<file path="config.mk">
export PLATFORM = asap7
export DESIGN_NAME = btn_debounce_flat
export DESIGN_NICKNAME = d
export VERILOG_FILES = /design/src/rtl/btn_debounce_if.sv /design/src/rtl/btn_debounce.sv /design/src/flat_wrapper.sv
export SDC_FILE = /design/constraint.sdc
export NUM_CORES = 1
export LEC_CHECK = 0
export ABC_CLOCK_PERIOD_IN_PS = 975
export BUFFER_PORTS_ARGS = -buffer_cell BUFx2_ASAP7_75t_R
export CAP_MARGIN = 15
export CORE_UTILIZATION = 50
export CORNER = WC
export DETAILED_ROUTE_END_ITERATION = 7
export GPL_TIMING_DRIVEN = 0
export PLACE_DENSITY = 0.7
export RECOVER_POWER = 50
export SYNTH_ARGS = -nofsm -noshare
export SYNTH_HDL_FRONTEND = slang
export SYNTH_SLANG_ARGS = --single-unit
</file>
<file path="constraint.sdc">
# times in ps, capacitances in fF
create_clock -name clk -period 975 [get_ports clk]
set_clock_uncertainty 10 [all_clocks]
set_input_delay 195 -clock clk [delete_from_list [all_inputs] [get_ports clk]]
set_output_delay 195 -clock clk [all_outputs]
set_load 2 [all_outputs]
</file>
<file path="src/rtl/btn_debounce_if.sv">
// Button debouncer bus: raw pin in, debounced level and event strobes out.
// The master side drives the pin and consumes strobes; the slave side is the debouncer.
interface btn_debounce_if;
  logic       btn_raw;
  logic       btn_level;
  logic       press_pulse;
  logic       release_pulse;
  logic       repeat_pulse;
  logic [1:0] dbg_state;

  // Strobes are single-cycle events with no back-pressure: the consumer samples
  // press/release/repeat every cycle, and at most one of them is high at a time.
  modport master (
    output btn_raw,
    input  btn_level,
    input  press_pulse,
    input  release_pulse,
    input  repeat_pulse,
    input  dbg_state
  );

  modport slave (
    input  btn_raw,
    output btn_level,
    output press_pulse,
    output release_pulse,
    output repeat_pulse,
    output dbg_state
  );
endinterface

</file>
<file path="src/rtl/btn_debounce.sv">
// Push-button conditioner: 2-FF synchroniser, debounce FSM, press/release strobes.
// Optional auto-repeat strobes are built only when BTN_AUTO_REPEAT_EN is defined.
module btn_debounce #(
  parameter int unsigned DB_CYCLES     = 500000,
  parameter bit          ACTIVE_LOW    = 1'b0,
  parameter int unsigned REPEAT_DELAY  = 12500000,
  parameter int unsigned REPEAT_PERIOD = 2500000
) (
  input  logic          clk,
  input  logic          rst_in,
  btn_debounce_if.slave bus
);

  typedef enum logic [1:0] {
    IDLE         = 2'd0,
    PRESS_WAIT   = 2'd1,
    PRESSED      = 2'd2,
    RELEASE_WAIT = 2'd3
  } state_e;

  localparam int unsigned DB_W = (DB_CYCLES > 2) ? $clog2(DB_CYCLES) : 1;
  localparam logic [DB_W-1:0] DB_LAST = DB_W'(DB_CYCLES - 1);

  if (DB_CYCLES < 2) begin : g_bad_db_cycles
    $error("btn_debounce: DB_CYCLES must be >= 2");
  end
  if (REPEAT_PERIOD < 2) begin : g_bad_repeat_period
    $error("btn_debounce: REPEAT_PERIOD must be >= 2");
  end
  if (REPEAT_DELAY < 1) begin : g_bad_repeat_delay
    $error("btn_debounce: REPEAT_DELAY must be >= 1");
  end

  logic raw_pol;
  logic sync1_q;
  logic sync2_q;
  logic s_in;

  assign raw_pol = ACTIVE_LOW ? ~bus.btn_raw : bus.btn_raw;
  assign s_in    = sync2_q;

  // Both stages reset inactive so a button held through reset is seen as a fresh press.
  always_ff @(posedge clk) begin
    if (rst_in) begin
      sync1_q <= 1'b0;
      sync2_q <= 1'b0;
    end else begin
      sync1_q <= raw_pol;
      sync2_q <= sync1_q;
    end
  end

  state_e            state_q;
  logic [DB_W-1:0]   db_cnt_q;
  logic              level_q;
  logic              press_q;
  logic              release_q;
  logic              accept_press;

  assign accept_press = (state_q == PRESS_WAIT) && s_in && (db_cnt_q == DB_LAST);

  always_ff @(posedge clk) begin
    if (rst_in) begin
      state_q   <= IDLE;
      db_cnt_q  <= '0;
      level_q   <= 1'b0;
      press_q   <= 1'b0;
      release_q <= 1'b0;
    end else begin
      press_q   <= 1'b0;
      release_q <= 1'b0;
      case (state_q)
        IDLE: begin
          db_cnt_q <= '0;
          if (s_in) begin
            state_q <= PRESS_WAIT;
          end
        end
        PRESS_WAIT: begin
          if (!s_in) begin
            state_q  <= IDLE;
            db_cnt_q <= '0;
          end else if (db_cnt_q == DB_LAST) begin
            state_q  <= PRESSED;
            db_cnt_q <= '0;
            press_q  <= 1'b1;
            level_q  <= 1'b1;
          end else begin
            db_cnt_q <= db_cnt_q + 1'b1;
          end
        end
        PRESSED: begin
          db_cnt_q <= '0;
          if (!s_in) begin
            state_q <= RELEASE_WAIT;
          end
        end
        RELEASE_WAIT: begin
          // A return to active here is bounce: level stays high and no new press is reported.
          if (s_in) begin
            state_q  <= PRESSED;
            db_cnt_q <= '0;
          end else if (db_cnt_q == DB_LAST) begin
            state_q   <= IDLE;
            db_cnt_q  <= '0;
            release_q <= 1'b1;
            level_q   <= 1'b0;
          end else begin
            db_cnt_q <= db_cnt_q + 1'b1;
          end
        end
        default: begin
          state_q  <= IDLE;
          db_cnt_q <= '0;
        end
      endcase
    end
  end

  assign bus.btn_level     = level_q;
  assign bus.press_pulse   = press_q;
  assign bus.release_pulse = release_q;
  assign bus.dbg_state     = state_q;

`ifdef BTN_AUTO_REPEAT_EN
  localparam int unsigned REP_MAX = (REPEAT_DELAY > REPEAT_PERIOD) ? REPEAT_DELAY : REPEAT_PERIOD;
  localparam int unsigned REP_W   = (REP_MAX > 2) ? $clog2(REP_MAX) : 1;
  localparam logic [REP_W-1:0] DELAY_LAST  = REP_W'(REPEAT_DELAY - 1);
  localparam logic [REP_W-1:0] PERIOD_LAST = REP_W'(REPEAT_PERIOD - 1);

  logic [REP_W-1:0] rep_cnt_q;
  logic             rep_periodic_q;
  logic             repeat_q;
  logic [REP_W-1:0] rep_last;

  assign rep_last = rep_periodic_q ? PERIOD_LAST : DELAY_LAST;

  // Counting only happens while PRESSED and still active, so a repeat due on the
  // edge that leaves PRESSED is dropped and the count freezes across a release bounce.
  always_ff @(posedge clk) begin
    if (rst_in) begin
      rep_cnt_q      <= '0;
      rep_periodic_q <= 1'b0;
      repeat_q       <= 1'b0;
    end else begin
      repeat_q <= 1'b0;
      case (state_q)
        IDLE: begin
          rep_cnt_q      <= '0;
          rep_periodic_q <= 1'b0;
        end
        PRESS_WAIT: begin
          if (accept_press) begin
            rep_cnt_q      <= '0;
            rep_periodic_q <= 1'b0;
          end
        end
        PRESSED: begin
          if (s_in) begin
            if (rep_cnt_q == rep_last) begin
              repeat_q       <= 1'b1;
              rep_cnt_q      <= '0;
              rep_periodic_q <= 1'b1;
            end else begin
              rep_cnt_q <= rep_cnt_q + 1'b1;
            end
          end
        end
        default: begin
          rep_cnt_q <= rep_cnt_q;
        end
      endcase
    end
  end

  assign bus.repeat_pulse = repeat_q;
`else
  assign bus.repeat_pulse = 1'b0;
`endif

endmodule

</file>
<file path="src/flat_wrapper.sv">
// flat-port wrapper written by rule: the top's interface ports become plain ports
module btn_debounce_flat 
#(
  parameter int unsigned DB_CYCLES     = 500000,
  parameter bit          ACTIVE_LOW    = 1'b0,
  parameter int unsigned REPEAT_DELAY  = 12500000,
  parameter int unsigned REPEAT_PERIOD = 2500000
)
  (clk, rst_in, bus_btn_raw, bus_btn_level, bus_press_pulse, bus_release_pulse, bus_repeat_pulse, bus_dbg_state);
  btn_debounce_if bus_i ();
  input  logic clk;
  input  logic rst_in;
  input wire logic [$bits(bus_i.btn_raw)-1:0] bus_btn_raw;
  output wire logic [$bits(bus_i.btn_level)-1:0] bus_btn_level;
  output wire logic [$bits(bus_i.press_pulse)-1:0] bus_press_pulse;
  output wire logic [$bits(bus_i.release_pulse)-1:0] bus_release_pulse;
  output wire logic [$bits(bus_i.repeat_pulse)-1:0] bus_repeat_pulse;
  output wire logic [$bits(bus_i.dbg_state)-1:0] bus_dbg_state;
  assign bus_i.btn_raw = bus_btn_raw;
  assign bus_btn_level = bus_i.btn_level;
  assign bus_press_pulse = bus_i.press_pulse;
  assign bus_release_pulse = bus_i.release_pulse;
  assign bus_repeat_pulse = bus_i.repeat_pulse;
  assign bus_dbg_state = bus_i.dbg_state;
  btn_debounce #(.DB_CYCLES(DB_CYCLES), .ACTIVE_LOW(ACTIVE_LOW), .REPEAT_DELAY(REPEAT_DELAY), .REPEAT_PERIOD(REPEAT_PERIOD)) u_core (.clk(clk), .rst_in(rst_in), .bus(bus_i));
endmodule
</file>
== Yosys cells after proc, flatten, opt, wreduce, memory -nomap -nowiden ==
Index checks and enable logic that the tools add are counted.
Operators by class
  $add $sub $neg: 1
  multiply operators: 0
  div/mod/pow operators: 0
  $lt $le $gt $ge: 0
  equality and inequality tests: 12
  shift operators: 0
  multiplexer cells: 17
  bitwise logic cells: 3
  reduce and logical (&&, ||, !) cells: 7
Operators by type and width (number)
  $mux W19: 3
  $pmux W19 S3: 1
  $add A19 B1 Y19 const B: 1
  $eq A19 B19 Y1 const B: 1
  $mux W2: 6
  $pmux W2 S4: 1
  $ne A2 B1 Y1 const B: 3
  $ne A2 B2 Y1 const B: 3
  $reduce_or A3 Y1: 2
  $mux W1: 5
  $reduce_and A5 Y1: 1
  $eq A2 B2 Y1 const B: 2
  $reduce_and A4 Y1: 1
  $ne A3 B1 Y1 const B: 1
  $ne A3 B3 Y1 const B: 1
  $not A1 Y1: 3
  $eq A2 B1 Y1 const B: 1
  $logic_not A2 Y1: 1
  $pmux W1 S2: 1
  $reduce_bool A2 Y1: 1
  $reduce_or A2 Y1: 1
Storage, ports and cells
  register bits: 26
  bits in latches: 0
  RAM bits: 0
  memory bits (read-only): 0
  input port bits: 3
  output and inout bits: 6
  logic and storage cells: 47
  memories: 0

== Longest topological paths before layout ==
  word-level depth: 4
  gate-level depth with buffers: 7
  gate-level depth less buffers: 5

== Worst setup path before layout ==
OpenSTA, ideal clock, no wires.
  path type: reg2reg
  from: register u_core.db_cnt_q[0]
  to: register u_core.state_q[1] (netlist: u_core.bus.dbg_state[1])
  library setup time: 26.9 ps
  data arrival time: 451.9 ps
  data required time: 938.1 ps
  slack: 486.3 ps
  cell stages (with the launch flop): 8
  buffers on the path: 2
  clock period less this slack: 488.7 ps
  cell sequence: DFFHQNx1 OR5x1 BUFx6f OR5x1 OR4x1 NAND2x1 OA211x2 BUFx6f
On the way
  longest elaborated chain between the ends: 3
  elaborated cells on any way between the ends: 4
  those cells by class: eq/ne: 3; reduce/logical: 1
Ends and longest elaborated chain
  start: declaration: RTL line btn_debounce.sv:54  | logic [DB_W-1:0] db_cnt_q;
  start signal: assignment: RTL line btn_debounce.sv:89  | db_cnt_q <= db_cnt_q + 1'b1;
  start signal: assignment: RTL line btn_debounce.sv:109  | db_cnt_q <= db_cnt_q + 1'b1;
  $eq A19 B19 Y1 (*)
  $ne A3 B3 Y1 (no source line) / $ne A3 B1 Y1 (equally long branches)
  $reduce_and A4 Y1 (no source line) (*)
  end signal: assignment: RTL line btn_debounce.sv:64  | state_q <= IDLE;
  end signal: assignment: RTL line btn_debounce.sv:76  | state_q <= PRESS_WAIT;
  end signal: assignment: RTL line btn_debounce.sv:81  | state_q <= IDLE;
  end: declaration: RTL line btn_debounce.sv:53  | state_e state_q;
Every way passes the cells marked *; elsewhere a longest branch is shown, timed or not.
A chain may end at the register's enable or synchronous reset.

== Worst setup path after layout ==
Ends and elaborated chain as after synthesis.

==> impl_metrics.tcl <==
set metrics [dict create \
    rows 21 \
    wirelength_m2_um 93 \
    slew_viol_final 0 \
    clock_latency_ps 76 \
    worstPathBufferInverterCount 2 \
    finalHoldViolCount 0 \
    power_switching_mw 0.007854 \
    cp_cell_sequence "OR5x1 > BUFx2 > OR5x1 > OR4x1 > NAND2x1 > OA211x2 > BUFx6f" \
    critPathTopFamily "simple AND/OR/NAND/NOR gates" \
    synth_nets 122 \
    initial_core_util 0.5112 \
    hold_path_class "register to register" \
    overflow 0 \
    antenna_cells 0 \
    m4_length_um 9 \
    place_congestion 0.5028 \
    drc_errors 0 \
    power_density_mw_per_mm2 1954 \
    vdd.ir_drop.worst_uv 1260 \
    postCtsHoldBufs 0 \
    nFillCells 179 \
    htree_levels 1 \
    viasPerCell 5.814 \
    timing.rr.start "u_core.db_cnt_q[0]" \
    required_ps 1032 \
    syn-cell-area_um2 16.59 \
    p_int_mw 0.02799 \
    postSynthAreaPerCell_um2 0.1394 \
    io_pins 9 \
    drt-total-wl_um 225 \
    cts-root-buf "BUFx2" \
    setup_tns_ps 0 \
    cap_violations 0 \
    power.leakage_nw 240.2 \
    core_area_um2 32.46 \
    worst_pin_slew_ps 89.05 \
    switching_share 0.2176 \
    min_from "u_core.sync1_q" \
    clockBufferDepth 2 \
    cp-end-kind "register" \
    setup_viol_count_final 0 \
    seq_area_frac_synth 0.4569 \
    clk_pin_slew_ps 71 \
    nNetsFinal 134 \
    die_h_um 7.760 \
    max_slew_margin 0.7217 \
    grt_start_max_net_pins 16 \
    slowest_stage "DFFHQNx1" \
    port_buffers 7 \
    grt_first_pass_wirelength_um 388 \
    drive_gt1_frac 0.3077 \
    syn_inst 119 \
    cp-startpoint "u_core.db_cnt_q[0]" \
    utilization 0.5692 \
    dp_hpwl_um 171.1 \
    cts_buffers 3 \
    track_usage 0.04977 \
    cts_tree "done" \
    cts_resized 0 \
    ys_ff_latch 26 \
    multi_input_area_um2 7.713 \
    antenna_left 0 \
    outcome "finished, final reports clean" \
    p_comb_frac 0.022 \
    cts_sinks 26 \
    cts_setup_buffers 0 \
    cp_max_fo 8 \
    drt_iter0_drc 29 \
    power_mw 0.03609 \
    area_growth_pct 11.34 \
    seqPwrFrac 0.692 \
    pwr-share-clk 0.286 \
    crit_top_cell "OR5x1" \
    grt_pass1_vias 969 \
    max_freq_mhz 1922 \
    first_pass_iters 2 \
    die_area_um2 60.22 \
    crit_type "register to register" \
    period_share 0.5335 \
    wl_m3_um 115 \
    rsz0062_at_grt "no" \
    routed-via-count 1000 \
    cpPeakStageDelay_ps 117 \
    die_w_um 7.760 \
    post_drt_wl_per_cell_um 1.308 \
    period_needed_ps 520.2 \
    crit_arrival_ps 577 \
    cp-start-kind "register" \
    yosysWarningCount 1 \
    synthDistinctLibCells 27 \
    seq_area_um2 7.582 \
]
-- power groups by stage --
stage | logic, mW | clock network [mW] | registers (mW)
after floorplan | 0.000614 | 0 | 0.0260
after global placement | 0.000806 | 0 | 0.0260
after detailed placement | 0.000817 | 0 | 0.0260
after CTS | 0.000820 | 0.0106 | 0.0250
after global routing | 0.000842 | 0.0112 | 0.0250
final | 0.000807 | 0.0103 | 0.0250
-- Yosys cell counts --
| master | instances | share of area |
|---|---|---|
| AND4x1 | 3 | 0.018 |
| OR3x1 | 7 | 0.037 |
| AND2x2 | 6 | 0.032 |
| DFFHQNx1 | 26 | 0.46 |
| OA21x2 | 2 | 0.012 |
| OAI21x1 | 2 | 0.014 |
| AND3x1 | 14 | 0.074 |
| OA211x2 | 2 | 0.014 |
| OR5x1 | 3 | 0.021 |
| OR5x2 | 1 | 0.0079 |
| NAND2x1 | 14 | 0.074 |
| NAND3x1 | 1 | 0.0097 |
| BUFx12f | 1 | 0.016 |
| OR4x2 | 2 | 0.014 |
| NOR3x1 | 1 | 0.0097 |
| TIELOx1 | 1 | 0.0026 |
| AOI21x1 | 1 | 0.0070 |
| OR4x1 | 5 | 0.031 |
| BUFx6f | 3 | 0.026 |
| OR2x2 | 4 | 0.021 |
| XNOR2x2 | 1 | 0.0097 |
| XOR2x2 | 3 | 0.029 |
| INVx1 | 11 | 0.029 |
| AND2x4 | 2 | 0.018 |
| BUFx2 | 1 | 0.0044 |
| OR2x4 | 1 | 0.0070 |
| NOR2x1 | 1 | 0.0053 |
-- state kept, by name, indices dropped and copies added, names as in the netlist --
register and count:
u_core.db_cnt_q 19, u_core.bus.dbg_state 2, u_core.bus.btn_level 1, u_core.bus.press_pulse 1, u_core.bus.release_pulse 1, u_core.s_in 1
u_core.sync1_q 1
-- cells by family (layout without fill, tap and decap cells) --
family,after synthesis,count (layout),synth area share
buffers and inverters,16,27,0.07557
other,1,1,0.002636
AO/OA/AOI/OAI,7,7,0.04745
flip-flops,26,26,0.4569
XOR/XNOR,4,4,0.03866
AND/OR/NAND/NOR,65,65,0.3787
-- per-stage QoR --
| stage | hold WS, ps | setup WS, ps | instance area [µm²] | instances |
|---|---|---|---|---|
| floorplan | 60.20 | 486.3 | 16.59 | 119 |
| global placement | 60.98 | 470.5 | 18.33 | 168 |
| detailed placement | 61.84 | 468.9 | 18.33 | 168 |
| CTS | 60.08 | 463.3 | 18.62 | 172 |
| global route | 62.45 | 443.6 | 18.47 | 172 |
| finish | 59.58 | 454.8 | 18.47 | 172 |
-- metal layers --
metal | up-vias | global-route usage | share of wire
M7 | - | 0 | 0
M6 | 0 | 0 | 0
M5 | 0 | 0.01744 | 0.031
M4 | 12 | 0.01611 | 0.040
M3 | 32 | 0.1034 | 0.51
M2 | 532 | 0.1056 | 0.41
M1 | 424 | - | -
-- worst register-to-register path: stages, from the launching register on --
cell      delay, ps
DFFHQNx1        117
OR5x1            70
BUFx2            46
OR5x1            96
OR4x1            81
NAND2x1          22
OA211x2          46
BUFx6f           24
-- placed cells by master, fill, tap and decap left out, drive strengths merged --
cell type and count:
NOR3 1, OR4 7, AOI21 1, NOR2 1, DFFHQN 26, TIELO 1, AND2 8, NAND3 1
AND3 14, OR5 4, XOR2 3, XNOR2 1, BUF 15, NAND2 14, OAI21 2, OR2 5
INV 12, OA21 2, OR3 7, AND4 3, OA211 2
-- worst paths after layout --
path	end	slack, ps	cells after the start
max	u_core.bus.dbg_state[1]	455	7
min	u_core.s_in	60	1
max reg2reg	u_core.bus.dbg_state[1]	455	7
min reg2reg	u_core.s_in	60	1
-- area by class of cell --
| cell class | count | share of cell area |
|---|---|---|
| inverters | 11 | 0.02605 |
| repair buffers | 7 | 0.02762 |
| clock inverters | 1 | 0.003946 |
| plain buffers | 5 | 0.03394 |
| well taps | 42 | 0.06630 |
| tie cells | 1 | 0.002368 |
| clock buffers | 3 | 0.01184 |
| multi-input cells | 76 | 0.4175 |
| flip-flops and latches | 26 | 0.4104 |
Note: power is estimated with default switching activity, not from simulation.
